## src/rtl/fp_addsub_param.sv

```systemverilog
// Multi-cycle floating-point add/subtract with round-to-nearest-even, special-value
// handling and exception flags. One operation in flight; denormal inputs flush to zero.
module fp_addsub_param #(
  parameter int EXP_W = 8,
  parameter int MAN_W = 23
) (
  input  logic                   clk,
  input  logic                   rst,
  input  logic                   start,
  input  logic                   op,
  input  logic [EXP_W+MAN_W:0]   X,
  input  logic [EXP_W+MAN_W:0]   Y,
  output logic [EXP_W+MAN_W:0]   sum,
  output logic                   valid,
  output logic                   busy,
  output logic [3:0]             flags
);
  localparam int W   = EXP_W + MAN_W + 1;
  localparam int MW  = MAN_W + 4;  // hidden, fraction, guard, round, sticky
  localparam int EW1 = EXP_W + 1;
  localparam logic [EW1-1:0] EXP_MAX = {1'b0, {EXP_W{1'b1}}};
  localparam logic [W-1:0]   QNAN    = {1'b0, {EXP_W{1'b1}}, 1'b1, {(MAN_W-1){1'b0}}};

  // Handshake: start is sampled only in IDLE; busy is high in every other state;
  // valid is a one-cycle strobe in DONE, when sum/flags already hold the new result.
  typedef enum logic [2:0] {S_IDLE, S_ALIGN, S_ADD, S_NORM, S_ROUND, S_DONE} state_t;
  state_t state_q, state_d;

  logic [W-1:0]   x_q, x_d, y_q, y_d, sum_q, sum_d;
  logic           op_q, op_d, sign_q, sign_d, sign_s_q, sign_s_d;
  logic [3:0]     flags_q, flags_d;
  logic [EW1-1:0] exp_q, exp_d;
  logic [MW-1:0]  man_l_q, man_l_d, man_s_q, man_s_d;
  logic [MW:0]    mant_q, mant_d;

  // Operand decode
  logic [EXP_W-1:0] x_exp, y_exp, exp_l, exp_s, exp_diff;
  logic [MAN_W-1:0] x_frac, y_frac;
  logic x_nan, y_nan, x_inf, y_inf, x_zero, y_zero, eff_ys, x_ge;
  logic [MW-1:0] man_big, man_sml, man_lost, man_al;

  assign x_exp   = x_q[W-2:MAN_W];
  assign y_exp   = y_q[W-2:MAN_W];
  assign x_frac  = x_q[MAN_W-1:0];
  assign y_frac  = y_q[MAN_W-1:0];
  assign x_nan   = (&x_exp) & (|x_frac);
  assign y_nan   = (&y_exp) & (|y_frac);
  assign x_inf   = (&x_exp) & ~(|x_frac);
  assign y_inf   = (&y_exp) & ~(|y_frac);
  assign x_zero  = ~(|x_exp);
  assign y_zero  = ~(|y_exp);
  assign eff_ys  = y_q[W-1] ^ op_q;
  assign x_ge    = x_q[W-2:0] >= y_q[W-2:0];
  assign exp_l   = x_ge ? x_exp : y_exp;
  assign exp_s   = x_ge ? y_exp : x_exp;
  assign exp_diff = exp_l - exp_s;
  assign man_big = {1'b1, (x_ge ? x_frac : y_frac), 3'b000};
  assign man_sml = {1'b1, (x_ge ? y_frac : x_frac), 3'b000};
  // Shifts of MW or more give zero from the shifter and an all-ones mask, leaving only S.
  assign man_lost = man_sml & ~({MW{1'b1}} << exp_diff);
  assign man_al   = (man_sml >> exp_diff) | {{(MW-1){1'b0}}, |man_lost};

  // Rounding on the normalised mantissa; a fraction carry-out means 1.0 at exp+1
  logic             rnd_inc, rnd_carry, rnd_inexact;
  logic [MAN_W-1:0] rnd_frac;
  logic [EW1-1:0]   rnd_exp, exp_inc, exp_dec;

  assign rnd_inc     = mant_q[2] & (mant_q[1] | mant_q[0] | mant_q[3]);
  assign rnd_inexact = mant_q[2] | mant_q[1] | mant_q[0];
  assign {rnd_carry, rnd_frac} = {1'b0, mant_q[MW-2:3]} + {{MAN_W{1'b0}}, rnd_inc};
  assign rnd_exp = exp_q + {{EXP_W{1'b0}}, rnd_carry};
  assign exp_inc = exp_q + EW1'(1);
  assign exp_dec = exp_q - EW1'(1);

  always_comb begin
    state_d  = state_q;
    x_d      = x_q;
    y_d      = y_q;
    op_d     = op_q;
    sum_d    = sum_q;
    flags_d  = flags_q;
    sign_d   = sign_q;
    sign_s_d = sign_s_q;
    exp_d    = exp_q;
    man_l_d  = man_l_q;
    man_s_d  = man_s_q;
    mant_d   = mant_q;
    case (state_q)
      S_IDLE: begin
        if (start) begin
          x_d     = X;
          y_d     = Y;
          op_d    = op;
          state_d = S_ALIGN;
        end
      end
      S_ALIGN: begin
        state_d = S_DONE;
        flags_d = 4'b0000;
        if (x_nan | y_nan) begin
          sum_d = QNAN;
        end else if (x_inf & y_inf & (x_q[W-1] != eff_ys)) begin
          sum_d   = QNAN;
          flags_d = 4'b1000;
        end else if (x_inf) begin
          sum_d = x_q;
        end else if (y_inf) begin
          sum_d = {eff_ys, y_q[W-2:0]};
        end else if (x_zero & y_zero) begin
          sum_d = {x_q[W-1] & eff_ys, {(W-1){1'b0}}};
        end else if (x_zero) begin
          sum_d = {eff_ys, y_q[W-2:0]};
        end else if (y_zero) begin
          sum_d = x_q;
        end else begin
          state_d  = S_ADD;
          flags_d  = flags_q;
          sign_d   = x_ge ? x_q[W-1] : eff_ys;
          sign_s_d = x_ge ? eff_ys : x_q[W-1];
          exp_d    = {1'b0, exp_l};
          man_l_d  = man_big;
          man_s_d  = man_al;
        end
      end
      S_ADD: begin
        mant_d  = (sign_q == sign_s_q) ? ({1'b0, man_l_q} + {1'b0, man_s_q})
                                       : ({1'b0, man_l_q} - {1'b0, man_s_q});
        state_d = S_NORM;
      end
      S_NORM: begin
        if (mant_q == '0) begin
          sum_d   = '0;
          flags_d = 4'b0000;
          state_d = S_DONE;
        end else if (mant_q[MW]) begin
          mant_d = {1'b0, mant_q[MW:2], mant_q[1] | mant_q[0]};
          exp_d  = exp_inc;
          if (exp_inc == EXP_MAX) begin
            sum_d   = {sign_q, {EXP_W{1'b1}}, {MAN_W{1'b0}}};
            flags_d = 4'b0101;
            state_d = S_DONE;
          end
        end else if (!mant_q[MW-1]) begin
          mant_d = {mant_q[MW-1:0], 1'b0};
          exp_d  = exp_dec;
          if (exp_dec == '0) begin
            sum_d   = {sign_q, {(W-1){1'b0}}};
            flags_d = 4'b0011;
            state_d = S_DONE;
          end
        end else begin
          state_d = S_ROUND;
        end
      end
      S_ROUND: begin
        if (rnd_exp == EXP_MAX) begin
          sum_d   = {sign_q, {EXP_W{1'b1}}, {MAN_W{1'b0}}};
          flags_d = {1'b0, 1'b1, 1'b0, rnd_inexact};
        end else begin
          sum_d   = {sign_q, rnd_exp[EXP_W-1:0], rnd_frac};
          flags_d = {3'b000, rnd_inexact};
        end
        state_d = S_DONE;
      end
      S_DONE:  state_d = S_IDLE;
      default: state_d = S_IDLE;
    endcase
  end

  always_ff @(posedge clk or negedge rst) begin
    if (!rst) begin
      state_q  <= S_IDLE;
      x_q      <= '0;
      y_q      <= '0;
      op_q     <= 1'b0;
      sum_q    <= '0;
      flags_q  <= '0;
      sign_q   <= 1'b0;
      sign_s_q <= 1'b0;
      exp_q    <= '0;
      man_l_q  <= '0;
      man_s_q  <= '0;
      mant_q   <= '0;
    end else begin
      state_q  <= state_d;
      x_q      <= x_d;
      y_q      <= y_d;
      op_q     <= op_d;
      sum_q    <= sum_d;
      flags_q  <= flags_d;
      sign_q   <= sign_d;
      sign_s_q <= sign_s_d;
      exp_q    <= exp_d;
      man_l_q  <= man_l_d;
      man_s_q  <= man_s_d;
      mant_q   <= mant_d;
    end
  end

  assign sum   = sum_q;
  assign flags = flags_q;
  assign valid = (state_q == S_DONE);
  assign busy  = (state_q != S_IDLE);
endmodule

```

## config.mk

```make
export PLATFORM = asap7
export DESIGN_NAME = fp_addsub_param
export DESIGN_NICKNAME = d
export VERILOG_FILES = /design/src/rtl/fp_addsub_param.sv
export SDC_FILE = /design/constraint.sdc
export NUM_CORES = 1
export LEC_CHECK = 0
export BUFFER_PORTS_ARGS = -buffer_cell BUFx2_ASAP7_75t_R
export CELL_PAD_IN_SITES_DETAIL_PLACEMENT = 1
export CELL_PAD_IN_SITES_GLOBAL_PLACEMENT = 2
export CORE_AREA = 1 1 25.6 25.8
export CORNER = WC
export DETAILED_ROUTE_END_ITERATION = 8
export DIE_AREA = 0 0 26.6 26.8
export PLACE_DENSITY_LB_ADDON = 0.1
export REMOVE_ABC_BUFFERS = 1
export SYNTH_ARGS = -nofsm -noshare
export SYNTH_HDL_FRONTEND = slang
export SYNTH_SLANG_ARGS = --single-unit
```

## constraint.sdc

```tcl
# times in ps, capacitances in fF
create_clock -name clk -period 1500 [get_ports clk]
set_input_delay 300 -clock clk [delete_from_list [all_inputs] [get_ports clk]]
set_output_delay 300 -clock clk [all_outputs]
set_load 5 [all_outputs]
```

* After elaboration in Yosys (flattened, before gate mapping) *
Index checks and enable logic that the tools add are counted.

storage, ports and cells
  flip-flop bits (word level) = 194
  input bits = 68
  output and inout port bits = 38
  word-level logic and storage cells = 159

cells by class
  reductions and logical operators = 21
  equality and inequality tests = 24
  shifts and indexed selects = 2
  multiplexer cells = 64
  $add $sub $neg = 7
  order comparisons = 1
  bitwise gates (word level) = 27

operators by type and width
  kind                   count
  $mux 32                12
  $pmux 32 s3            1
  $mux 9                 10
  $mux 28                2
  $pmux 28 s2            1
  $mux 27                2
  $mux 4                 12
  $mux 23                2
  $reduce_or 23->1       2
  $mux 3                 14
  $ge 31x31->1           1
  $mux 31                1
  $add 27x27->28         1
  $logic_not 28->1       1
  $sub 27x27->28         1
  $and 27x27->27         1
  $not 27->27            1
  $or 27x1->27           1
  $reduce_or 27->1       1
  $shl 27x8->27 const A  1
  $shr 27x8->27          1
  $add 23x1->24          1
  $reduce_and 8->1       3
  $eq 9x8->1 const B     2
  other kinds (32)       71

* Logic depth before layout (Yosys ltp) *
Gate-level depths: netlist of run 1.

  word-level depth = 10
  gate-level depth with buffers = 22
  gate-level depth less buffers = 22

* Least setup slack after synthesis of run 1 *
OpenSTA, ideal clock, no wires.

  path kind = register to register
  from = register mant_q[5]
  to = register sum_q[22], in the netlist sum[22]
  buffers on the path = 2
  stages on the path, launching flop included = 18
  clock period less this slack = 1,082.3 ps
  setup time = 12.2 ps
  arrival time = 1,070.2 ps
  path slack = 417.7 ps
  required time = 1,487.8 ps
  cells stage by stage = DFFASRHQNx1 > OR5x1 > OR4x1 > OR4x1 > OR2x2 > OR4x1 > OR3x1 > OR4x1 > OR4x1 > OR2x2 > XNOR2x1 > OR3x1 > OR5x1 > NAND2x1 > BUFx3 > BUFx6f > OAI21x1 > OA21x2

between the ends
  word-level cells in the longest chain between the ends = 5
  elaborated cells on any way between the ends = 11
  those cells by class = add/sub (2); eq/ne (4); mux (3); reduce/logical (2)

RTL lines
  what                      line  source
  start: declaration        34    logic [MW:0] mant_q, mant_d;
  start signal: assignment  196   mant_q <= mant_d;
  $add 23x1->24             70    assign {rnd_carry, rnd_frac} = {1'b0, mant_q[MW-2:3]} + {{MAN_W{1'b0}}, rnd_inc};
  $add 9x1->9               71    assign rnd_exp = exp_q + {{EXP_W{1'b0}}, rnd_carry};
  $eq 9x8->1                156   if (rnd_exp == EXP_MAX) begin
  $mux 31                   156
  $pmux 32 s3               88    case (state_q)
  end signal: assignment    189   sum_q <= sum_d;
  end: declaration          29    logic [W-1:0] x_q, x_d, y_q, y_d, sum_q, sum_d;

Several ways; a longest one is shown, not always the timed one.
A chain may end at the register's enable or synchronous reset.

* Worst setup path after layout of run 1 *
  from = register x_q[23]
  to = register man_s_q[0]

between the ends
  word-level cells in the longest chain between the ends = 8
  elaborated cells on any way between the ends = 25
  those cells by class = add/sub (1); order compare (1); shift (2); mux (3); bitwise (14); reduce/logical (4)

RTL lines
  what                              line    source
  start: declaration                29
  start signal: assignment          173     x_q <= '0;
  start signal: assignment          186     x_q <= x_d;
  $ge 31x31->1                      53      assign x_ge = x_q[W-2:0] >= y_q[W-2:0];
  $mux 8, on equally long branches  54, 55
  $sub 8x8->8                       56      assign exp_diff = exp_l - exp_s;
  $shl 27x8->27                     60      assign man_lost = man_sml & ~({MW{1'b1}} << exp_diff);
  $not 27->27                       60
  $and 27x27->27                    60
  $reduce_or 27->1                  61      assign man_al = (man_sml >> exp_diff) | {{(MW-1){1'b0}}, |man_lost};
  $or 27x1->27                      61
  end signal: assignment            195     man_s_q <= man_s_d;
  end: declaration                  33      logic [MW-1:0] man_l_q, man_l_d, man_s_q, man_s_d;

Several ways; a longest one is shown, not always the timed one.

==> results of run 1 <==
worst paths after layout:
path,startpoint,end,depth (start not counted)
worst max register to register,x_q[23]$_DFFE_PN0P_,man_s_q[0]$_DFFE_PN0P_,16
min in group asynchronous,rst,x_q[27]$_DFFE_PN0P_,1
max in group asynchronous,rst,sum[10]$_DFFE_PN0P_,3
worst min register to register,sum[28]$_DFFE_PN0P_,sum[28]$_DFFE_PN0P_,1
worst min-delay path,sum[28]$_DFFE_PN0P_,sum[28]$_DFFE_PN0P_,1
worst max-delay path,x_q[23]$_DFFE_PN0P_,man_s_q[0]$_DFFE_PN0P_,16
cells in the mapped netlist (7+ instances only):
cell / count / share of area
AO21x1: 250 / 0.087
DFFASRHQNx1: 194 / 0.29
BUFx2: 171 / 0.050
INVx1: 159 / 0.028
AND2x2: 120 / 0.042
OA21x2: 110 / 0.045
NAND2x1: 109 / 0.038
OA211x2: 109 / 0.051
NOR2x1: 96 / 0.034
XNOR2x2: 91 / 0.058
AOI21x1: 75 / 0.035
AND3x1: 72 / 0.025
OR3x1: 65 / 0.023
OAI21x1: 52 / 0.024
MAJx2: 47 / 0.025
OR2x2: 42 / 0.015
AND4x1: 29 / 0.012
OA222x2: 25 / 0.017
AO221x1: 23 / 0.013
AO32x1: 16 / 0.0075
OR4x1: 15 / 0.0061
AOI211x1: 14 / 0.0098
XOR2x2: 14 / 0.0090
AND5x1: 13 / 0.0061
OR5x1: 11 / 0.0051
AO22x1: 10 / 0.0052
OA22x2: 8 / 0.0047
OAI22x1: 7 / 0.0041
cells by family after synthesis:
kind of cell | count (synthesis)
AND/OR/NAND/NOR | 581
other | 1
buffers and inverters | 333
AO/OA/AOI/OAI | 718
XOR/XNOR | 106
flip-flops | 194
adder cells (fa/ha/maj) | 51
routing by layer:
layer  track usage  up-vias
M3           0.238     1106
M1               -     7179
M4          0.0335      110
M6               0        0
M2           0.311    11700
M7               0        -
M5          0.0217        2
worst reg2reg max path, delay by kind of cell, from the launching register on:
family,cells,stage delay (ps)
AO/OA/AOI/OAI,9,519
AND/OR/NAND/NOR,5,361
flip-flops,1,133
XOR/XNOR,1,132
buffers and inverters,1,79
registers in the layout (all words and copies together), names as in the netlist:
signal / flops
op_q: 1
man_l_q: 24
exp_q: 9
sign_q: 1
man_s_q: 27
y_q: 32
x_q: 32
mant_q: 28
flags: 4
sign_s_q: 1
sum: 32
state_q: 3
layout make-up:
type / count / area, sq um
Clock inverter: 11 / 1.75
Tie cell: 194 / 8.49
Clock buffer: 21 / 5.83
Tap cell: 182 / 5.31
Inverter: 159 / 6.95
Timing Repair Buffer: 136 / 10.3
Sequential cell: 194 / 73.5
Fill cell: 3934 / 335
Multi-Input combinational cell: 1456 / 157
per-stage QoR:
stage                     utilization  hold slack [ps]  cell area [sq um]
after floorplan                     -             80.7                246
after global placement          0.433             84.6                261
after detailed placement        0.433             84.6                261
after CTS                       0.446             85.0                269
after global routing            0.446             86.7                269
final                           0.446             83.8                269
==> flow_metrics.tcl, run 1 <==
set metrics [dict create \
    status "finished clean" \
    core_sq_um 604 \
    htree_levels 4 \
    first_pass_iters 4 \
    register_to_register_setup_slack_ps 255 \
    report.final.setup_viol 0 \
    layout_setup_ws_ps 255 \
    place_congestion 0.633 \
    worst-path-buf-inv 1 \
    average_detailed_routed_wire_length_per_instance_um 3.14 \
    grt_pass1_wl_um 10800 \
    stdcell_count 2353 \
    clock-root-buffer "BUFx8" \
    path_delay_family "compound AO/OA/AOI/OAI gates" \
    slowest_delay_ps 133 \
    dominantRegCellSynth "DFFASRHQNx1" \
    final_antenna_net_count 0 \
    critPathSlowestCell "DFFASRHQNx1" \
    clk_transition_reported_paths_ps 23 \
    total_number_of_yosys_warnings 1 \
    period_share 0.830 \
    top_level_ports 106 \
    synth-xor-area-share 0.0680 \
    ctsResizeCount 0 \
    num-nets-final 2230 \
    num_vias 20100 \
    dpl.cell_count 2321 \
    timing.fmax_ghz 0.803 \
    timing_worst_setup_path_type "register to register" \
    synthDistinctLibCells 42 \
    portBuffers 105 \
    antenna_cells 0 \
    unrepaired_setup_endpoints_after_global_routing "no" \
    worstPathMaxFanout 26 \
    via_count_of_the_first_global_routing_pass 17700 \
    cts-hold-fix-buffers 0 \
    cp_data_arrival_time_ps 1350 \
    drv.max_cap_violation_count 0 \
    drv_slew 0 \
    dieHeight_um 26.8 \
    total_detailed_routing_wirelength_um 7380 \
    area_overhead_of_the_layout_relative_to_synthesis_pct 7.53 \
    m4WireLength_um 685 \
    clockBufferDepth 2 \
    die_width_um 26.6 \
    simple_gate_area_share_of_the_yosys_netlist 0.211 \
    detail_route.iter0.violations 490 \
    dp.final_hpwl_um 5690 \
    hold_wc_path_type "register to register" \
    netlist_instances 1984 \
    wl_m3_um 3500 \
    synth_fa_ha_area_frac 0.0279 \
    start_kind "register" \
    detail_route.vias_per_cell 8.55 \
    residual_overflow_from_global_routing 0 \
    synth.avg_cell_area_sq_um 0.126 \
    clock_latency_ps 127 \
    top_layer_used "M6" \
    drt_drc_violations_left 0 \
    worst_slew_margin_rel 0.276 \
    die_area_sq_um 713 \
    place_ws_ps 297 \
    commonest_non_fill_non_tap_cell_in_the_layout "AO21x1" \
    largest_net_degree_at_the_start_of_global_routing 67 \
    std_cell_rows 91 \
    worst_setup_path_end_kind "register" \
    final_layout_size_suffix_gt1_frac 0.344 \
    cts_inserted_buffers 17 \
    main_combinational_cell_family_by_area_after_synthesis "compound AO/OA/AOI/OAI gates" \
    cp_data_required_time_ps 1605 \
    cts_tree "built" \
    compound_gate_fraction_of_synth_area 0.320 \
    wirelength_m2_um 3050 \
    timing.clock.skew_ps 16.9 \
    endpoints_failing_hold 0 \
    fin_setup_tns_ps 0 \
    floorplan.initialDensity 0.414 \
    share_of_async_settable_or_async_resettable_flops_after_synthesis 1.00 \
    timing_worst_slew_pin_value_ps 232 \
    postCtsSetupBuffers 0 \
    syn_area_sq_um 250 \
    synth_sequential_area_ratio 0.294 \
    worst_path_cell_trace "XNOR2x2 -> AND2x2 -> AND3x1 -> OA211x2 -> AOI211x1 -> OAI21x1 -> BUFx3 -> AOI221x1 -> OAI21x1 -> AO21x1 -> AO21x1 -> NAND2x1 -> NOR2x1 -> OA211x2 -> OR3x1 -> OA31x2" \
    clkSinkCount 194 \
    postSynthRegisterBits 194 \
    track_usage 0.123 \
    final_period_minus_worst_setup_slack_ps 1245 \
    layout.cells.most_common_list "AO21x1, DFFASRHQNx1, TIEHIx1, INVx1, BUFx2" \
]
Power of run 1 is not shown: default switching activity piles up to over one toggle a cycle in this logic, so the estimate is an artifact.
==> inputs of run 2 (changes only) <==
--- a/config.mk
+++ b/config.mk
@@ -5,13 +5,14 @@
 export SDC_FILE = /design/constraint.sdc
 export NUM_CORES = 1
 export LEC_CHECK = 0
+export ABC_AREA = 1
 export BUFFER_PORTS_ARGS = -buffer_cell BUFx2_ASAP7_75t_R
 export CELL_PAD_IN_SITES_DETAIL_PLACEMENT = 1
 export CELL_PAD_IN_SITES_GLOBAL_PLACEMENT = 2
-export CORE_AREA = 1 1 25.6 25.8
+export CORE_AREA = 1 1 26.8 27
 export CORNER = WC
 export DETAILED_ROUTE_END_ITERATION = 8
-export DIE_AREA = 0 0 26.6 26.8
+export DIE_AREA = 0 0 27.8 28
 export PLACE_DENSITY_LB_ADDON = 0.1
 export REMOVE_ABC_BUFFERS = 1
 export SYNTH_ARGS = -nofsm -noshare
==> constraint.sdc (replaced) <==
# times in ps, capacitances in fF
create_clock -name clk -period 1210 [get_ports clk]
set_input_delay 242 -clock clk [delete_from_list [all_inputs] [get_ports clk]]
set_output_delay 242 -clock clk [all_outputs]
set_load 5 [all_outputs]
==> flow_metrics.tcl, run 2 <==
set metrics [dict create \
    status "finished clean" \
    detail_route.iter0.violations 428 \
    worst_slew_margin_rel 0.120 \
    grt_pass1_wl_um 11600 \
    synth_sequential_area_ratio 0.273 \
    num_vias 20800 \
    syn_area_sq_um 270 \
    via_count_of_the_first_global_routing_pass 19100 \
    worstPathMaxFanout 25 \
    synthDistinctLibCells 42 \
    area_overhead_of_the_layout_relative_to_synthesis_pct 8.48 \
    final_layout_size_suffix_gt1_frac 0.243 \
    netlist_instances 2265 \
    final.fill_count 4512 \
    std_cell_rows 96 \
    dpl.cell_count 2698 \
    total_detailed_routing_wirelength_um 7850 \
    dp.final_hpwl_um 6320 \
    final-seq-area_sq_um 73.5 \
    clkSinkCount 194 \
    top_level_ports 106 \
    multi_input_area_sq_um 172 \
    largest_net_degree_at_the_start_of_global_routing 81 \
    synth_largest_type_area_fraction 0.273 \
    total_number_of_yosys_warnings 1 \
    final_period_minus_worst_setup_slack_ps 1101 \
    antenna_cells 0 \
    final_antenna_net_count 0 \
    timing_worst_slew_pin_value_ps 282 \
    synth_top_cells_by_area "DFFASRHQNx1, NOR2x1, NAND2x1" \
    htree_levels 4 \
    clockBufferDepth 2 \
    num-nets-final 2548 \
    layout.cells.most_common_list "NOR2x1, NAND2x1, INVx1, DFFASRHQNx1, TIEHIx1" \
    synth_largest_area_cell "DFFASRHQNx1" \
    detail_route.vias_per_cell 7.62 \
    start_kind "register" \
    cts_tree "built" \
    track_usage 0.121 \
    drt_drc_violations_left 0 \
    endpoints_failing_hold 0 \
    fin_setup_tns_ps 0 \
    postSynthRegisterBits 194 \
    cp_data_required_time_ps 1294 \
    timing_worst_setup_path_type "register to register" \
    place_congestion 0.607 \
    report.final.setup_viol 0 \
    first_pass_iters 4 \
    share_of_async_settable_or_async_resettable_flops_after_synthesis 1.00 \
    portBuffers 105 \
    core_sq_um 668 \
    clock-root-buffer "BUFx8" \
    post_synth_most_frequent_cells "NOR2x1, INVx1, NAND2x1" \
    die_width_um 27.8 \
    cp_data_arrival_time_ps 1185 \
    residual_overflow_from_global_routing 0 \
    ctsResizeCount 0 \
    clk_transition_reported_paths_ps 26 \
    worst_setup_path_end_kind "register" \
    post-synth-top-count-cell "NOR2x1" \
    unrepaired_setup_endpoints_after_global_routing "no" \
    cts-hold-fix-buffers 0 \
    timing.clock.skew_ps 13.3 \
    clock_latency_ps 126 \
    floorplan.initialDensity 0.404 \
    dieHeight_um 28 \
    layout.core_utilization 0.438 \
    drv_slew 0 \
    drv.max_cap_violation_count 0 \
    die_area_sq_um 778 \
    synth.avg_cell_area_sq_um 0.119 \
    stdcell_count 2730 \
    cts_inserted_buffers 17 \
    average_detailed_routed_wire_length_per_instance_um 2.88 \
    dominantRegCellSynth "DFFASRHQNx1" \
    period_share 0.910 \
    commonest_non_fill_non_tap_cell_in_the_layout "NOR2x1" \
    postCtsSetupBuffers 0 \
    timing.fmax_ghz 0.908 \
    hold_wc_path_type "register to register" \
]
-- run 2: cell count changes in the layout (fill, tap and decap cells not counted), moves of 60 or more --
cell	previous run	this run
XNOR2x2	91	25
OA211x2	109	28
NOR2x1	96	283
OAI21x1	52	112
INVx1	159	267
XOR2x2	14	74
NAND2x1	109	270
AO21x1	250	184
-- run 2: worst paths after layout --
kind	cells past startpoint	end	slack (ps)	startpoint
max	21	man_s_q[0]$_DFFE_PN0P_	109	y_q[25]$_DFFE_PN0P_
min	1	flags[3]$_DFFE_PN0P_	83	flags[3]$_DFFE_PN0P_
max reg2reg	21	man_s_q[0]$_DFFE_PN0P_	109	y_q[25]$_DFFE_PN0P_
min reg2reg	1	flags[3]$_DFFE_PN0P_	83	flags[3]$_DFFE_PN0P_
max in group asynchronous	2	y_q[27]$_DFFE_PN0P_	843	rst
min in group asynchronous	1	mant_q[12]$_DFFE_PN0P_	139	rst
-- run 2: metal layers --
layer  part of all wire  up-vias  routed length, um  GRT usage
M2                 0.41    12100               3240      0.295
M3                 0.51      885               3970      0.251
M6                    0        0                  0          0
M5                0.012        0                 93     0.0157
M4                0.070       96                549     0.0276
M7                    0        -                  0          0
M1                    -     7722                  -          -
-- run 2: stage by stage --
step                      instance area, sq um  setup WS [ps]  hold WS [ps]
after global placement                     285            140          82.4
after detailed placement                   285            134          83.6
after CTS                                  293            125          83.5
final                                      293            109          82.7
after floorplan                            266           -166          79.1
after global routing                       293           67.3          86.6
-- run 2: worst max-delay path: stages (launching register included) --
cell	delay (ps)
DFFASRHQNx1	138
XOR2x2	83
NOR2x1	32
NAND2x1	36
NOR2x2	28
INVx1	20
OAI21x1	20
BUFx2	62
OAI21x1	35
OAI21x1	43
AOI21x1	43
NOR2x1	34
XOR2x2	82
INVx2	102
NOR2x1	90
AOI21x1	54
OAI21x1	24
NAND2x1	29
NOR2x1	25
NAND3x1	23
NOR2x1	25
AOI21x1	19
-- run 2: logic make-up (layout without fill, tap and decap cells) --
kind of cell / after synthesis / count (layout) / share of synthesized area
xor+xnor: 99 / 99 / 0.0589
flops: 194 / 194 / 0.273
other cells: 1 / 194 / 0.000162
fa+ha+maj: 15 / 15 / 0.00838
simple gates: 821 / 821 / 0.280
compound gates: 705 / 705 / 0.290
buf+inv: 430 / 461 / 0.0893
-- run 2: area by class of cell --
type,count,area share
clock buffer,21,0.0206
clock inverter,11,0.00598
inverter,280,0.0426
multi-input combinational,1640,0.588
sequential,194,0.251
tap,241,0.0240
tie,194,0.0290
timing repair buffer,149,0.0384
Power of run 2 is left out for the same reason.
==> inputs of run 3 (changes only) <==
==> constraint.sdc (replaced) <==
# times in ps, capacitances in fF
create_clock -name clk -period 1210 [get_ports clk]
set_input_delay 121 -clock clk [delete_from_list [all_inputs] [get_ports clk]]
set_output_delay 121 -clock clk [all_outputs]
set_load 5 [all_outputs]
==> flow_metrics.tcl, run 3 (synthesis results as in run 2) <==
set metrics [dict create \
    start_kind "register" \
    die_width_um 27.8 \
    cp_data_arrival_time_ps 1184 \
    final_period_minus_worst_setup_slack_ps 1101 \
    portBuffers 105 \
    cts_tree "built" \
    drv.max_cap_violation_count 0 \
    timing.fmax_ghz 0.908 \
    final_layout_size_suffix_gt1_frac 0.243 \
    grt.m4_usage 0.0265 \
    antenna_cells 0 \
    grt_pass1_wl_um 11700 \
    die_area_sq_um 778 \
    timing_worst_setup_path_type "register to register" \
    hold_wc_path_type "primary input to asynchronous set/reset pin" \
    num_vias 20900 \
    endpoints_failing_hold 0 \
    cp_data_required_time_ps 1293 \
    total_detailed_routing_wirelength_um 7900 \
    place_congestion 0.605 \
    via_count_of_the_first_global_routing_pass 19100 \
    dieHeight_um 28 \
    gr-usage-m3 0.250 \
    detail_route.vias_per_cell 7.65 \
    largest_net_degree_at_the_start_of_global_routing 72 \
    detail_route.iter0.violations 386 \
    area_overhead_of_the_layout_relative_to_synthesis_pct 8.57 \
    timing.clock.skew_ps 11.9 \
    top_level_ports 106 \
    dp.final_hpwl_um 6310 \
    timing_worst_slew_pin_value_ps 251 \
    final.fill_count 4503 \
    drt_drc_violations_left 0 \
    rr_worst_depth 21 \
    clk_transition_reported_paths_ps 23 \
    worst_slew_margin_rel 0.216 \
    floorplan.initialDensity 0.404 \
    final_antenna_net_count 0 \
    worstPathMaxFanout 25 \
    clkSinkCount 194 \
    ctsResizeCount 0 \
    stdcell_count 2729 \
    residual_overflow_from_global_routing 0 \
    track_usage 0.122 \
    layout.cells.most_common_list "NOR2x1, NAND2x1, INVx1, DFFASRHQNx1, TIEHIx1" \
    first_pass_iters 4 \
    htree_levels 4 \
    period_share 0.910 \
    clock_latency_ps 124 \
    drv_slew 0 \
    average_detailed_routed_wire_length_per_instance_um 2.90 \
    clockBufferDepth 2 \
    clock-root-buffer "BUFx8" \
    std_cell_rows 96 \
    gr-max-usage-layer "M2" \
    core_sq_um 668 \
    num-nets-final 2547 \
    worst_setup_path_end_kind "register" \
    status "finished clean" \
    report.final.setup_viol 0 \
    unrepaired_setup_endpoints_after_global_routing "no" \
    postCtsSetupBuffers 0 \
    commonest_non_fill_non_tap_cell_in_the_layout "NOR2x1" \
    global_route.usage.m2 0.300 \
    cts_inserted_buffers 17 \
    dpl.cell_count 2696 \
]
[run 3: cell types whose count changed in the layout (fill, tap and decap cells not counted), sizes merged]
cell | before | now
INV | 288 | 290
BUF | 170 | 166
CKINVDC | 3 | 4
[run 3: area by class of cell]
class / instances / area (sq um) / share of cell area
well taps: 241 / 7.03 / 0.0240
flip-flops and latches: 194 / 73.5 / 0.251
multi-input cells: 1640 / 172 / 0.587
clock inverters: 14 / 2.33 / 0.00797
clock buffers: 18 / 5.51 / 0.0188
repair buffers: 148 / 11.4 / 0.0390
inverters: 280 / 12.5 / 0.0426
tie cells: 194 / 8.49 / 0.0290
[run 3: through the flow]
stage | hold slack (ps) | utilization | instance area, sq um | setup TNS, ps | setup WS [ps]
floorplan | 79.1 | - | 266 | -2319 | -166
global placement | 82.4 | 0.427 | 285 | 0 | 151
detailed placement | 84.2 | 0.427 | 285 | 0 | 125
CTS | 7.58 | 0.438 | 293 | 0 | 115
global route | 17.1 | 0.439 | 293 | 0 | 63.9
finish | 25.8 | 0.439 | 293 | 0 | 109
[run 3: worst paths after layout]
kind,slack (ps),from,to
worst max-delay path,109,y_q[27]$_DFFE_PN0P_,man_s_q[0]$_DFFE_PN0P_
min in group clk,31,Y[6],y_q[6]$_DFFE_PN0P_
worst max register to register,109,y_q[27]$_DFFE_PN0P_,man_s_q[0]$_DFFE_PN0P_
worst min-delay path,26,rst,sum[10]$_DFFE_PN0P_
worst min register to register,83,flags[3]$_DFFE_PN0P_,flags[3]$_DFFE_PN0P_
max in group asynchronous,826,rst,x_q[25]$_DFFE_PN0P_
[run 3: critical path: stages (launching register included)]
cell and delay [ps]:
DFFASRHQNx1 129, XOR2x2 76, NOR2x2 36, NAND2x2 24, NOR2x2 25, INVx1 19
OAI21x1 97, INVx2 46, NAND2x2 53, OAI21x1 43, AOI21x1 43, NOR2x1 34
XOR2x2 54, INVx2 79, NOR2x1 95, AOI21x1 50, OAI21x1 24, NAND2x1 30
NOR2x1 25, NAND3x1 23, NOR2x1 25, AOI21x1 19
[run 3: timing repair]
action                     CTS  global route
hold buffers                 0             1
setup endpoints to repair    0             0
hold endpoints to repair     0             4
[run 3: metal layers]
| metal | wire (um) | part of all wire | vias to the layer above |
|---|---|---|---|
| M7 | 0 | 0 | - |
| M6 | 0 | 0 | 0 |
| M5 | 99 | 0.013 | 0 |
| M4 | 545 | 0.069 | 100 |
| M3 | 3940 | 0.50 | 932 |
| M2 | 3320 | 0.42 | 12100 |
| M1 | - | - | 7720 |
Power of run 3 is left out for the same reason.
